### config.mk
export PLATFORM = asap7
export DESIGN_NAME = mem_access_guard
export DESIGN_NICKNAME = d
export VERILOG_FILES = /design/src/rtl/mem_access_guard.sv
export SDC_FILE = /design/constraint.sdc
export NUM_CORES = 1
export LEC_CHECK = 0
export BUFFER_PORTS_ARGS = -buffer_cell BUFx2_ASAP7_75t_R
export CAP_MARGIN = 20
export CORE_ASPECT_RATIO = 1.25
export CORE_UTILIZATION = 35
export CORNER = BC
export DETAILED_ROUTE_END_ITERATION = 8
export PLACE_DENSITY_LB_ADDON = 0.15
export SLEW_MARGIN = 20
export SYNTH_ARGS = -nofsm -noshare
export SYNTH_HDL_FRONTEND = slang
export SYNTH_SLANG_ARGS = --single-unit
### constraint.sdc
# times in ps, capacitances in fF
create_clock -name clk -period 490 [get_ports clk]
set_input_delay 98 -clock clk [delete_from_list [all_inputs] [get_ports clk]]
set_output_delay 98 -clock clk [all_outputs]
set_load 2 [all_outputs]
### src/rtl/mem_access_guard.sv
// mem_access_guard
// MEM-stage load/store checker for the pipelined MIPS core. A small table of
// programmable address windows (base/mask/attr) decides whether each access is
// legal. Illegal accesses gate the memory write enable through access_ok. They
// are also latched into an exception record for CP0 and counted in a
// saturating fault counter.

module mem_access_guard #(
   parameter int ADDR_W      = 32,
   parameter int NUM_REGIONS = 4,
   parameter int CNT_W       = 8,
   parameter int IDX_W       = (NUM_REGIONS > 1) ? $clog2(NUM_REGIONS) : 1
) (
   input  logic              clk,
   input  logic              reset_n,
   input  logic              cfg_we,
   input  logic [IDX_W-1:0]  cfg_idx,
   input  logic [1:0]        cfg_sel,
   input  logic [ADDR_W-1:0] cfg_wdata,
   output logic [ADDR_W-1:0] cfg_rdata,
   input  logic              req_valid,
   input  logic [ADDR_W-1:0] req_addr,
   input  logic              req_load,
   input  logic              req_store,
   input  logic [1:0]        req_size,
   output logic              access_ok,
   output logic              exc_valid,
   output logic [4:0]        exc_code,
   output logic [1:0]        fault_kind,
   output logic [ADDR_W-1:0] bad_vaddr,
   input  logic              exc_ack,
   output logic [CNT_W-1:0]  fault_cnt
);

   // Reason a memory op was rejected; the encoding is what CP0 reads.
   typedef enum logic [1:0] {
      FK_NONE     = 2'd0,
      FK_MISALIGN = 2'd1,
      FK_NOREGION = 2'd2,
      FK_PERM     = 2'd3
   } faultKind_e;

   // Attribute bit positions inside each region's attr field.
   localparam int ATTR_EN  = 0;
   localparam int ATTR_RD  = 1;
   localparam int ATTR_WR  = 2;
   localparam int ATTR_SUB = 3;

   // Power-on window layout: boot RAM, data RAM and the word-only timer block.
   localparam logic [31:0] R0_BASE = 32'h0000_0000;
   localparam logic [31:0] R0_MASK = 32'hFFFF_E000;
   localparam logic [3:0]  R0_ATTR = 4'hF;
   localparam logic [31:0] R1_BASE = 32'h0000_2000;
   localparam logic [31:0] R1_MASK = 32'hFFFF_F000;
   localparam logic [3:0]  R1_ATTR = 4'hF;
   localparam logic [31:0] R2_BASE = 32'h0000_7F00;
   localparam logic [31:0] R2_MASK = 32'hFFFF_FFE8;
   localparam logic [3:0]  R2_ATTR = 4'h7;

   localparam logic [4:0] CODE_ADEL = 5'd4;
   localparam logic [4:0] CODE_ADES = 5'd5;

   // Region table
   logic [ADDR_W-1:0] regionBase_q [NUM_REGIONS];
   logic [ADDR_W-1:0] regionMask_q [NUM_REGIONS];
   logic [3:0]        regionAttr_q [NUM_REGIONS];

   // Exception record and fault counter
   logic              excValid_q, excValid_d;
   logic [4:0]        excCode_q, excCode_d;
   faultKind_e        faultKind_q, faultKind_d;
   logic [ADDR_W-1:0] badVaddr_q, badVaddr_d;
   logic [CNT_W-1:0]  faultCnt_q, faultCnt_d;

   // Request decode
   logic       cfgIdxValid;
   logic       memOp;
   logic       isStore;
   logic       isWord;
   logic       isHalf;
   logic       misaligned;
   logic       hitFound;
   logic [3:0] hitAttr;
   logic       permBad;
   faultKind_e faultNow;
   logic       fault;

   // An index beyond the table silently drops writes and reads back as zero.
   assign cfgIdxValid = (int'(cfg_idx) < NUM_REGIONS);

   // A request carrying both load and store is handled as a store.
   assign memOp   = req_valid & (req_load | req_store);
   assign isStore = req_store;
   assign isWord  = req_size[1];
   assign isHalf  = (req_size == 2'd1);

   assign misaligned = (isWord && (req_addr[1:0] != 2'b00)) ||
                       (isHalf && req_addr[0]);

   // Scan from the top index down so the lowest-index hit is the one left standing.
   always_comb begin
      hitFound = 1'b0;
      hitAttr  = 4'h0;
      for (int r = NUM_REGIONS - 1; r >= 0; r--) begin
         if (regionAttr_q[r][ATTR_EN] &&
             ((req_addr & regionMask_q[r]) == (regionBase_q[r] & regionMask_q[r]))) begin
            hitFound = 1'b1;
            hitAttr  = regionAttr_q[r];
         end
      end
   end

   assign permBad = (isStore ? !hitAttr[ATTR_WR] : !hitAttr[ATTR_RD]) ||
                    (!isWord && !hitAttr[ATTR_SUB]);

   // Classify the access; alignment beats region lookup, which beats permissions.
   always_comb begin
      faultNow = FK_NONE;
      if (memOp) begin
         if (misaligned) begin
            faultNow = FK_MISALIGN;
         end else if (!hitFound) begin
            faultNow = FK_NOREGION;
         end else if (permBad) begin
            faultNow = FK_PERM;
         end
      end
   end

   assign fault     = (faultNow != FK_NONE);
   assign access_ok = !memOp || !fault;

   // Combinational readback of the selected table field.
   always_comb begin
      cfg_rdata = '0;
      if (cfgIdxValid) begin
         case (cfg_sel)
            2'd0:    cfg_rdata = regionBase_q[cfg_idx];
            2'd1:    cfg_rdata = regionMask_q[cfg_idx];
            2'd2:    cfg_rdata = ADDR_W'(regionAttr_q[cfg_idx]);
            default: cfg_rdata = '0;
         endcase
      end
   end

   // Table storage: reset layout, then software writes land on the clock edge.
   always_ff @(posedge clk or negedge reset_n) begin
      if (!reset_n) begin
         for (int r = 0; r < NUM_REGIONS; r++) begin
            if (r == 0) begin
               regionBase_q[r] <= ADDR_W'(R0_BASE);
               regionMask_q[r] <= ADDR_W'(R0_MASK);
               regionAttr_q[r] <= R0_ATTR;
            end else if (r == 1) begin
               regionBase_q[r] <= ADDR_W'(R1_BASE);
               regionMask_q[r] <= ADDR_W'(R1_MASK);
               regionAttr_q[r] <= R1_ATTR;
            end else if (r == 2) begin
               regionBase_q[r] <= ADDR_W'(R2_BASE);
               regionMask_q[r] <= ADDR_W'(R2_MASK);
               regionAttr_q[r] <= R2_ATTR;
            end else begin
               regionBase_q[r] <= '0;
               regionMask_q[r] <= '0;
               regionAttr_q[r] <= 4'h0;
            end
         end
      end else if (cfg_we && cfgIdxValid) begin
         case (cfg_sel)
            2'd0:    regionBase_q[cfg_idx] <= cfg_wdata;
            2'd1:    regionMask_q[cfg_idx] <= cfg_wdata;
            2'd2:    regionAttr_q[cfg_idx] <= cfg_wdata[3:0];
            default: ;
         endcase
      end
   end

   // Next-state for the exception record and the saturating counter.
   always_comb begin
      excValid_d  = excValid_q;
      excCode_d   = excCode_q;
      faultKind_d = faultKind_q;
      badVaddr_d  = badVaddr_q;
      faultCnt_d  = faultCnt_q;
      if (fault && (!excValid_q || exc_ack)) begin
         excValid_d  = 1'b1;
         excCode_d   = isStore ? CODE_ADES : CODE_ADEL;
         faultKind_d = faultNow;
         badVaddr_d  = req_addr;
      end else if (exc_ack) begin
         excValid_d  = 1'b0;
         excCode_d   = 5'd0;
         faultKind_d = FK_NONE;
      end
      if (fault && (faultCnt_q != {CNT_W{1'b1}})) begin
         faultCnt_d = faultCnt_q + CNT_W'(1);
      end
   end

   // Record and counter registers; reset wipes a held record immediately.
   always_ff @(posedge clk or negedge reset_n) begin
      if (!reset_n) begin
         excValid_q  <= 1'b0;
         excCode_q   <= 5'd0;
         faultKind_q <= FK_NONE;
         badVaddr_q  <= '0;
         faultCnt_q  <= '0;
      end else begin
         excValid_q  <= excValid_d;
         excCode_q   <= excCode_d;
         faultKind_q <= faultKind_d;
         badVaddr_q  <= badVaddr_d;
         faultCnt_q  <= faultCnt_d;
      end
   end

   assign exc_valid  = excValid_q;
   assign exc_code   = excCode_q;
   assign fault_kind = faultKind_q;
   assign bad_vaddr  = badVaddr_q;
   assign fault_cnt  = faultCnt_q;

endmodule

# Word level (Yosys, flattened, before mapping)
# Index checks and enable logic that the tools add are counted.
# classes
addsub	1
reduce_logical	28
n_eq_ne	8
order_cmp	2
muxes	37
n_bitwise	11
# ops
cell	n
32-bit bitwise AND	8
128-bit bitwise mux	2
32-bit two-way mux	5
32-bit binary-select mux with 2-bit select	2
32-bit equality test	4
32-bit one-hot mux with 3 select lines	1
32-bit demux with 2-bit select	1
4-bit two-way mux	7
16-bit bitwise mux	1
2-bit two-way mux	6
1-bit logical AND	10
5-bit two-way mux	2
8-bit by 1-bit adder with 8-bit output (second input constant)	1
4-bit binary-select mux with 2-bit select	1
4-bit demux with 2-bit select	1
1-bit two-way mux	8
8-bit inequality test (second input constant)	1
1-bit zero test	7
2-bit AND reduction	3
2-bit nonzero test	3
2-bit by 1-bit equality test with 1-bit output (second input constant)	2
1-bit logical OR	4
3-bit >= comparator (second input constant)	1
3-bit by 1-bit less-than comparator with 1-bit output (second input constant)	1
other kinds (5)	5
# word_totals
output_inout_bits	81
wordCells	104
in_bits	77
register_bits	320

# Depth between registers and ports, before layout
# Gate-level depths: netlist of run 1.
# logic_depth
depth_word	17
mapped_depth	12
depth_no_buf	10

# Worst setup path before layout of run 1
# No wires, ideal clock.
# synth_timing
kind	input -> output
startpoint	input req_addr[1]
endpoint	output access_ok
path_buffers	2
t_arrival_ps	313.6
required_ps	392.0
stages	11
path_slack_ps	78.4
cell_sequence	BUFx3 > XOR2x2 > OA22x2 > AND3x1 > AND4x1 > AND3x1 > OA211x2 > OA31x2 > BUFx6f > NOR2x1 > INVx2
# synth_via
elab_chain_len	17
elab_cells_between_ends	36
classes_between	4 x eq/ne; 13 x mux; 4 x bitwise; 15 x reduce/logical
# synth_rtl
element	line	text
start, declared	22	input logic [ADDR_W-1:0] req_addr,
32-bit bitwise AND	106	((req_addr & regionMask_q[r]) == (regionBase_q[r] & regionMask_q[r]))) begin
32-bit equality test	106	
1-bit logical AND	105	if (regionAttr_q[r][ATTR_EN] &&
4-bit two-way mux (4 in a row)	105	
1-bit zero test, on equally long branches	113, 114	
1-bit two-way mux / 1-bit logical AND (equally long branches)	113, 114	
1-bit logical OR	113	assign permBad = (isStore ? !hitAttr[ATTR_WR] : !hitAttr[ATTR_RD]) ||
2-bit two-way mux	124	end else if (permBad) begin
2-bit two-way mux	122	end else if (!hitFound) begin
2-bit two-way mux (*)	120	if (misaligned) begin
2-bit two-way mux (*)	119	if (memOp) begin
2-bit nonzero test (*)	130	assign fault = (faultNow != FK_NONE);
1-bit zero test (*)	131	assign access_ok = !memOp || !fault;
1-bit logical OR (*)	131	
end, declared	26	output logic access_ok,
# Mark *: on every way between the ends. The rest lies on a longest branch, timed or not.

# Final worst setup path of run 1
# layout_timing
startpoint	input req_addr[14]
endpoint	output access_ok
# layout_via
elab_chain_len	17
elab_cells_between_ends	33
classes_between	4 x eq/ne; 13 x mux; 4 x bitwise; 12 x reduce/logical
# layout_rtl
element	line
32-bit bitwise AND	106
32-bit equality test	106
1-bit logical AND	105
4-bit two-way mux (4 in a row)	105
1-bit zero test, on equally long branches	113, 114
1-bit two-way mux / 1-bit logical AND (equally long branches)	113, 114
1-bit logical OR	113
2-bit two-way mux	124
2-bit two-way mux (*)	122
2-bit two-way mux (*)	120
2-bit two-way mux (*)	119
2-bit nonzero test (*)	130
1-bit zero test (*)	131
1-bit logical OR (*)	131
# Marked as above.

==> reports/qor.txt, run 1 <==
Via count: 19600
Post-cts hold buffer count: 0
CP max FO: 5
WL final: 8.103 mm
Reg2Reg Depth: 11
Cells after Synth: 1913
Share of post-route cells with drive strength above 1: 0.2597
Asr flop ratio synth: 1.000
Routed Antenna Nets: 0
Synth cell types: 36
Synth Flop Type: DFFASRHQNx1
CTS max path bufs: 3
Fin. max-slew vios: 0
Min cycle time layout: 446.5 ps
Reg power frac: 0.417
Flop-to-flop setup slack: 104 ps
Die ar.: 882.9 um2
Crit. End Element: output port
VDD IR max: 0.003316 V
Initial Util: 0.3528
Clock skew: 7.662 ps
Drt first pass iters: 4
Psw: 1.145 mW
Sequential share of the synthesized area: 0.4460
All-Layer GR Usage: 0.1084
GP Congestion: 0.5861
Synth area leader: DFFASRHQNx1
Synth cell count leaders: 316 x DFFASRHQNx1, 267 x AO21x1, 262 x NOR2x1, 189 x INVx1, 151 x NAND2x1
Number of diodes: 0
Highest clock rate: 2240 MHz
Category of the worst setup path launch point: input pin
Synth top area cells: DFFASRHQNx1 45%, AO21x1 8.7%, NOR2x1 8.5%
CTS resizes: 0
Hold Vio Cnt, Final: 0
Combinational share of power: 0.350
Synth Warn #: 1
Internal: 2.280 mW
Largest net degree at the start of global routing: 75
M2 WL: 3.127 mm
Leakage: 153.2 nW
Status: complete, no violations
I/O pins: 158
Setup CP Type: input pin to output port
Reg2reg start: regionBase_q[51]$_DFFE_PN0P_
Core Region: 761.3 um2
CTS tree: done
Seq cells post-synth: 316
Row count: 114
R2r endpoint: bad_vaddr[21]$_DFFE_PN0P_
Max layer used: M5
Post-CTS Setup Bufs: 0
Final net count: 2384
Hold crit path type: input pin to async pin
Net Sw Frac: 0.3342
Synth top area share: 0.4460
Die X: 26.78 um
Synthesized area: 268.6 um2
Number of global-route vias before repair: 17030
Die H: 32.97 um
Avg Inst Size Synth: 0.1404 um2
Worst-Skew Late Latency: 71 ps
Congestion Overflow GR: 0
Routed vias/inst: 7.698
Layout fillers: 3874
HPWL Detailed: 5.727 mm
Wire length of the first global-routing pass: 11.48 mm
Clock slew at reported path FFs: 13 ps
Worst-Margin Slew: 218.7 ps
DRC Markers: 0
WP data arrival: 349 ps
Final TNS setup: 0 ps
Area growth syn-to-layout: 12.71%
Final setup violation count: 0
Count of clock tree sinks: 316
PD cells: 11310 nW/um2
M3 wire length: 4.089 mm
Share of power burned in the clock network: 0.233
Period utilization: 0.9113
Initial DRC Count: 612
H-tree levels: 1
Wire per inst: 3.183 um
Port Buffers: 154
Maxcap violations: 0
WL M4: 707 um
RSZ-0062 raised after global routing: no
Most common cell in the netlist: DFFASRHQNx1
CTS Buf Count: 19
Required time of the critical path: 392 ps
Max-Slew Margin vs Limit: 0.3167
Root Driver: BUFx8
Total power: 3.425 mW
worst max-delay path: stages:
cell and delay, ps:
BUFx2 19, XNOR2x2 30, AOI22x1 15, AND4x1 30, AND4x1 32, AOI22x1 12, OA211x2 33, OA31x2 20
NOR2x1 18, INVx2 13, BUFx2 18
state kept, by name, summed over array words and instances (netlist names):
name          flops
regionMask_q    128
fault_cnt         8
regionBase_q    128
exc_code          2
fault_kind        2
bad_vaddr        32
regionAttr_q     16
how the worst max path moves through the flow:
stage / start / endpoint / slack [ps] / cells past startpoint
CTS: regionBase_q[59]$_DFFE_PN0P_ / access_ok / 39 / 10
finish: req_addr[14] / access_ok / 43 / 11
global route: regionBase_q[59]$_DFFE_PN0P_ / access_ok / 32 / 10
global placement: req_addr[11] / access_ok / 46 / 11
detailed placement: req_addr[11] / bad_vaddr[22]$_DFFE_PN0P_ / 45 / 12
floorplan: req_addr[1] / access_ok / 78 / 11
layout make-up:
class / instances / area (um2) / area share
Inverter: 190 / 8.325 / 0.02750
Clock inverter: 2 / 0.1750 / 0.0005780
Clock buffer: 30 / 7.625 / 0.02519
Tie cell: 319 / 13.95 / 0.04609
Timing Repair Buffer: 194 / 15.86 / 0.05240
Multi-Input combinational cell: 1267 / 130.3 / 0.4306
Tap cell: 228 / 6.648 / 0.02196
Sequential cell: 316 / 119.8 / 0.3957
metal layers:
metal	up-vias	global-route usage
M7	-	0
M2	11480	0.2581
M6	0	0
M5	0	0.01683
M3	1168	0.2309
M1	6833	-
M4	115	0.02048
metrics by stage:
step,cells,hold slack [ps],area (um2),worst slack (ps),utilization
after floorplan,2230,39.68,282.5,78.41,-
after global placement,2514,41.19,294.9,46.16,0.3874
after detailed placement,2514,41.71,294.9,45.35,0.3874
after CTS,2546,32.87,302.7,39.12,0.3977
after global routing,2546,33.38,302.7,32.50,0.3977
final,2546,37.04,302.7,43.49,0.3977
cells in the final DEF, fill, tap and decap left out, drive strengths merged, types with 8 or more instances in the layout:
| cell type | instances |
|---|---|
| AND3 | 44 |
| AND4 | 15 |
| AO21 | 267 |
| AOI22 | 25 |
| BUF | 224 |
| DFFASRHQN | 316 |
| INV | 192 |
| NAND2 | 151 |
| NOR2 | 262 |
| OA21 | 53 |
| OA211 | 135 |
| OA22 | 31 |
| OR2 | 8 |
| OR3 | 106 |
| TIEHI | 316 |
| XNOR2 | 53 |
| XOR2 | 80 |
power by group through the flow:
stage	clock network, mW	logic (mW)	registers, mW
6_report	0.797	1.20	1.43
5_1_grt	0.830	1.25	1.44
4_1_cts	0.804	1.20	1.43
3_5_place_dp	0	1.19	1.45
3_3_place_gp	0	1.19	1.45
2_1_floorplan	0	0.965	1.41
cell families (layout without fill, tap and decap cells):
kind of cell | after synthesis | in the layout | synth area share
DFF | 316 | 316 | 0.4460
AOI/OAI and AO/OA | 536 | 536 | 0.2087
other | 2 | 319 | 0.0003257
buffers and inverters | 328 | 416 | 0.06883
and+or+nand+nor | 598 | 598 | 0.1964
xor gates and xnor gates | 133 | 133 | 0.07969
Power figures use the tool's default switching activity.
==> inputs of run 2 (changes only) <==
--- a/config.mk
+++ b/config.mk
@@ -10,6 +10,7 @@
 export CORE_ASPECT_RATIO = 1.25
 export CORE_UTILIZATION = 35
 export CORNER = BC
+export CTS_BUF_LIST = BUFx16f_ASAP7_75t_R
 export DETAILED_ROUTE_END_ITERATION = 8
 export PLACE_DENSITY_LB_ADDON = 0.15
 export SLEW_MARGIN = 20
==> run 2 against run 1 <==
Clock power fell by 8.5%; global-route usage hardly changed; non-clock buffer count stayed put; sequential share of layout area up 0.12 points; flip-flop and latch count stayed put; setup slack worse by 0.16 ps; final area is 0.31% lower; first-iteration DRC count shrank 8.0%.
==> reports/qor.txt, run 2 (synthesis results as in run 1) <==
Core Region: 761.3 um2
Number of global-route vias before repair: 17050
Total power: 3.358 mW
DRC Markers: 0
Setup CP Type: input pin to output port
VDD IR max: 0.004224 V
Via count: 19610
H-tree levels: 1
Die H: 32.97 um
I/O pins: 158
M2 WL: 3.097 mm
Drt first pass iters: 4
Die ar.: 882.9 um2
Category of the worst setup path launch point: input pin
Min cycle time layout: 446.7 ps
Wire length of the first global-routing pass: 11.48 mm
Psw: 1.151 mW
R2r endpoint: bad_vaddr[20]$_DFFE_PN0P_
Maxcap violations: 0
Crit. End Element: output port
CTS Buf Count: 19
Count of clock tree sinks: 316
Status: complete, no violations
Die X: 26.78 um
GP Congestion: 0.5861
Final net count: 2384
Worst-Skew Late Latency: 61 ps
CTS max path bufs: 3
RSZ-0062 raised after global routing: no
Area growth syn-to-layout: 12.36%
Post-cts hold buffer count: 0
CTS tree: done
Congestion Overflow GR: 0
Hold crit path type: flop to flop
Initial DRC Count: 563
CTS resizes: 0
Largest net degree at the start of global routing: 75
Initial Util: 0.3528
Clock skew: 7.681 ps
HPWL Detailed: 5.727 mm
WHS Endpoint: fault_cnt[7]$_DFFE_PN0P_
Highest clock rate: 2239 MHz
Period utilization: 0.9116
Dpl ws: 45.35 ps
Combinational share of power: 0.357
Required time of the critical path: 392 ps
Final TNS setup: 0 ps
Routed vias/inst: 7.701
WL final: 8.109 mm
Hold Vio Cnt, Final: 0
Leakage: 152.2 nW
Number of diodes: 0
Net Sw Frac: 0.3429
Hold Startpoint: fault_cnt[7]$_DFFE_PN0P_
Post-route setup slack: 43.33 ps
M3 wire length: 4.098 mm
Clock slew at reported path FFs: 12 ps
Reg2reg start: regionBase_q[59]$_DFFE_PN0P_
Routed Antenna Nets: 0
All-Layer GR Usage: 0.1084
Most frequent cells in the layout: 316 x DFFASRHQNx1, 316 x TIEHIx1, 267 x AO21x1
Max-Slew Margin vs Limit: 0.3164
Share of power burned in the clock network: 0.217
Hold depth: 1
Root Driver: BUFx16f
Reg power frac: 0.426
Port Buffers: 154
WP data arrival: 349 ps
CP max FO: 5
Fin. max-slew vios: 0
PD cells: 11130 nW/um2
Internal: 2.206 mW
Row count: 114
WL M4: 734 um
Wire per inst: 3.185 um
Share of post-route cells with drive strength above 1: 0.2584
Post-CTS Setup Bufs: 0
Critical path origin: req_addr[14]
Reg2Reg Depth: 11
Worst-Margin Slew: 218.7 ps
Final setup violation count: 0
Flop-to-flop setup slack: 102 ps
run 2: cell count changes in the layout (fill, tap and decap cells not counted):
cell and delta:
BUFx16f +3, BUFx8 -5, BUFx2 -3, BUFx12 -6, INVx2 +8, INVx1 +3
run 2: layout make-up:
cell class | count | area (um2)
inverters | 190 | 8.325
well taps | 228 | 6.648
flip-flops and latches | 316 | 119.8
tie cells | 319 | 13.95
clock buffers | 19 | 6.094
multi-input cells | 1267 | 130.3
repair buffers | 194 | 15.86
clock inverters | 13 | 0.7727
fillers | 3882 | 459.5
run 2: how the worst max path moves through the flow:
| stage | to | cells after the start |
|---|---|---|
| 3_3_place_gp | access_ok | 11 |
| 4_1_cts | access_ok | 11 |
| 6_report | access_ok | 11 |
| 3_5_place_dp | bad_vaddr[22]$_DFFE_PN0P_ | 12 |
| 2_1_floorplan | access_ok | 11 |
| 5_1_grt | access_ok | 11 |
run 2: layer usage:
metal | global-route usage | vias up | share of wire
M7 | 0 | - | 0
M6 | 0 | 0 | 0
M5 | 0.01688 | 0 | 0.022
M4 | 0.02242 | 116 | 0.091
M3 | 0.2309 | 1168 | 0.51
M2 | 0.2563 | 11490 | 0.38
M1 | - | 6833 | -
run 2: metrics by stage:
stage,hold WS (ps),instance area (um2),utilization,instances
2_1_floorplan,39.68,282.5,-,2230
3_3_place_gp,41.19,294.9,0.3874,2514
3_5_place_dp,41.71,294.9,0.3874,2514
4_1_cts,41.93,301.8,0.3964,2546
5_1_grt,43.97,301.8,0.3964,2546
6_report,42.09,301.8,0.3964,2546
run 2: power by group through the flow:
stage	combinational [mW]	sequential (mW)	clock, mW
floorplan	0.965	1.41	0
global placement	1.19	1.45	0
detailed placement	1.19	1.45	0
CTS	1.20	1.43	0.735
global route	1.25	1.44	0.761
finish	1.20	1.43	0.729
run 2: worst max-delay path, stage by stage:
cell and delay, ps:
BUFx2 19, XNOR2x2 30, AOI22x1 15, AND4x1 30
AND4x1 32, AOI22x1 12, OA211x2 33, OA31x2 20
NOR2x1 18, INVx2 13, BUFx2 18
==> inputs of run 3 (changes only) <==
--- a/config.mk
+++ b/config.mk
@@ -7,6 +7,8 @@
 export LEC_CHECK = 0
 export BUFFER_PORTS_ARGS = -buffer_cell BUFx2_ASAP7_75t_R
 export CAP_MARGIN = 20
+export CELL_PAD_IN_SITES_DETAIL_PLACEMENT = 0
+export CELL_PAD_IN_SITES_GLOBAL_PLACEMENT = 2
 export CORE_ASPECT_RATIO = 1.25
 export CORE_UTILIZATION = 35
 export CORNER = BC
==> run 3 against run 2 <==
Clock-buffer cell count did not move; critical path depth fell by 4; total power rose by 0.45%; final area rose by 0.27%; via count rose by 1.4%; fmax fell by 2.0%; core utilization rose by 0.11 points; clock skew rose by 0.27 ps; critical path type unchanged.
==> reports/qor.txt, run 3 (synthesis results as in run 1) <==
Most frequent cells in the layout: 316 x DFFASRHQNx1, 316 x TIEHIx1, 267 x AO21x1
WP data arrival: 358 ps
CP max FO: 74
Die ar.: 882.9 um2
Period utilization: 0.9299
Congestion Overflow GR: 0
Core Region: 761.3 um2
Leakage: 152.7 nW
Highest clock rate: 2195 MHz
Category of the worst setup path launch point: input pin
Reg2reg start: regionBase_q[51]$_DFFE_PN0P_
Number of diodes: 0
Die H: 32.97 um
Fin. max-slew vios: 0
All-Layer GR Usage: 0.1114
Wire per inst: 3.278 um
Final TNS setup: 0 ps
CTS tree: done
VDD IR max: 0.004071 V
Count of clock tree sinks: 316
Drt first pass iters: 4
Via count: 19880
Clock slew at reported path FFs: 13 ps
CTS resizes: 0
Dpl cell area: 295.0 um2
Largest net degree at the start of global routing: 84
Number of global-route vias before repair: 16880
Row count: 114
Required time of the critical path: 392 ps
Routed Antenna Nets: 0
Initial DRC Count: 493
HPWL Detailed: 5.930 mm
H-tree levels: 1
Initial Util: 0.3528
Hold slack: 41.43 ps
Post-route setup slack: 34.37 ps
WL final: 8.356 mm
Flop-to-flop setup slack: 124 ps
Final net count: 2387
I/O pins: 158
Non-filler instance count after layout: 2549
Fin util: 0.3975
R2r endpoint: bad_vaddr[19]$_DFFE_PN0P_
Wire length of the first global-routing pass: 11.68 mm
Inst Count DP: 2516
Design Area, Final: 302.6 um2
Clock skew: 7.950 ps
Max-Slew Margin vs Limit: 0.4477
RSZ-0062 raised after global routing: no
DRC Markers: 0
Max incr delay on CP: 68 ps
Crit-path most repeated cell: BUFx2
Dpl ws: 46.30 ps
Root Driver: BUFx16f
Min cycle time layout: 455.6 ps
CTS max path bufs: 3
Reg2Reg Depth: 11
Die X: 26.78 um
Post-CTS Setup Bufs: 0
CTS Buf Count: 19
Status: complete, no violations
Share of post-route cells with drive strength above 1: 0.2598
Worst-Margin Slew: 176.7 ps
Hold crit path type: input pin to async pin
Port Buffers: 154
Routed vias/inst: 7.801
Maxcap violations: 0
GP Congestion: 0.6157
Crit. End Element: output port
Crit path max-delay cell type: OA211x2
Hold Vio Cnt, Final: 0
Setup CP Type: input pin to output port
PD cells: 11150 nW/um2
Area growth syn-to-layout: 12.66%
Post-cts hold buffer count: 0
Cell breakdown of the critical path: BUFx2 -> INVx1 -> BUFx6f -> OA211x2 -> OR3x1 -> AND3x1 -> BUFx2
Worst-Skew Late Latency: 62 ps
Total power: 3.373 mW
Final setup violation count: 0
[run 3: changes by cell type in the layout (fill, tap and decap cells not counted), sizes merged]
| cell | previous run | this run |
|---|---|---|
| CKINVDC | 0 | 1 |
| INV | 203 | 202 |
| BUF | 213 | 216 |
[run 3: critical path, delay by kind of cell]
kind / cells / cell delay (ps)
buffers and inverters: 4 / 85
AOI/OAI and AO/OA: 1 / 68
and+or+nand+nor: 2 / 38
[run 3: area by class of cell]
type / instances / area [um2]
Clock buffer: 19 / 6.094
Sequential cell: 316 / 119.8
Fill cell: 3899 / 458.7
Clock inverter: 13 / 1.137
Timing Repair Buffer: 197 / 16.30
Tap cell: 228 / 6.648
Tie cell: 319 / 13.95
Multi-Input combinational cell: 1267 / 130.3
Inverter: 190 / 8.325
[run 3: power by group]
part / switching (mW) / internal, mW
logic: 0.530 / 0.672
clock network: 0.375 / 0.366
registers: 0.259 / 1.17
total: 1.16 / 2.21
[run 3: worst max-delay path by stage]
stage,startpoint,endpoint,slack [ps],cells after the start
3_3_place_gp,req_addr[11],access_ok,47,11
6_report,cfg_idx[1],cfg_rdata[13],34,7
4_1_cts,regionBase_q[51]$_DFFE_PN0P_,access_ok,45,10
3_5_place_dp,req_addr[11],access_ok,46,11
5_1_grt,cfg_idx[1],cfg_rdata[2],33,7
2_1_floorplan,req_addr[1],access_ok,78,11
[run 3: metal layers]
metal  vias up  global-route usage  wire (um)
M7           -                   0          0
M6           0                   0          0
M5           0             0.01656        177
M4         117             0.01523        583
M3        1141              0.2364       4222
M2       11790              0.2726       3372
M1        6838                   -          -
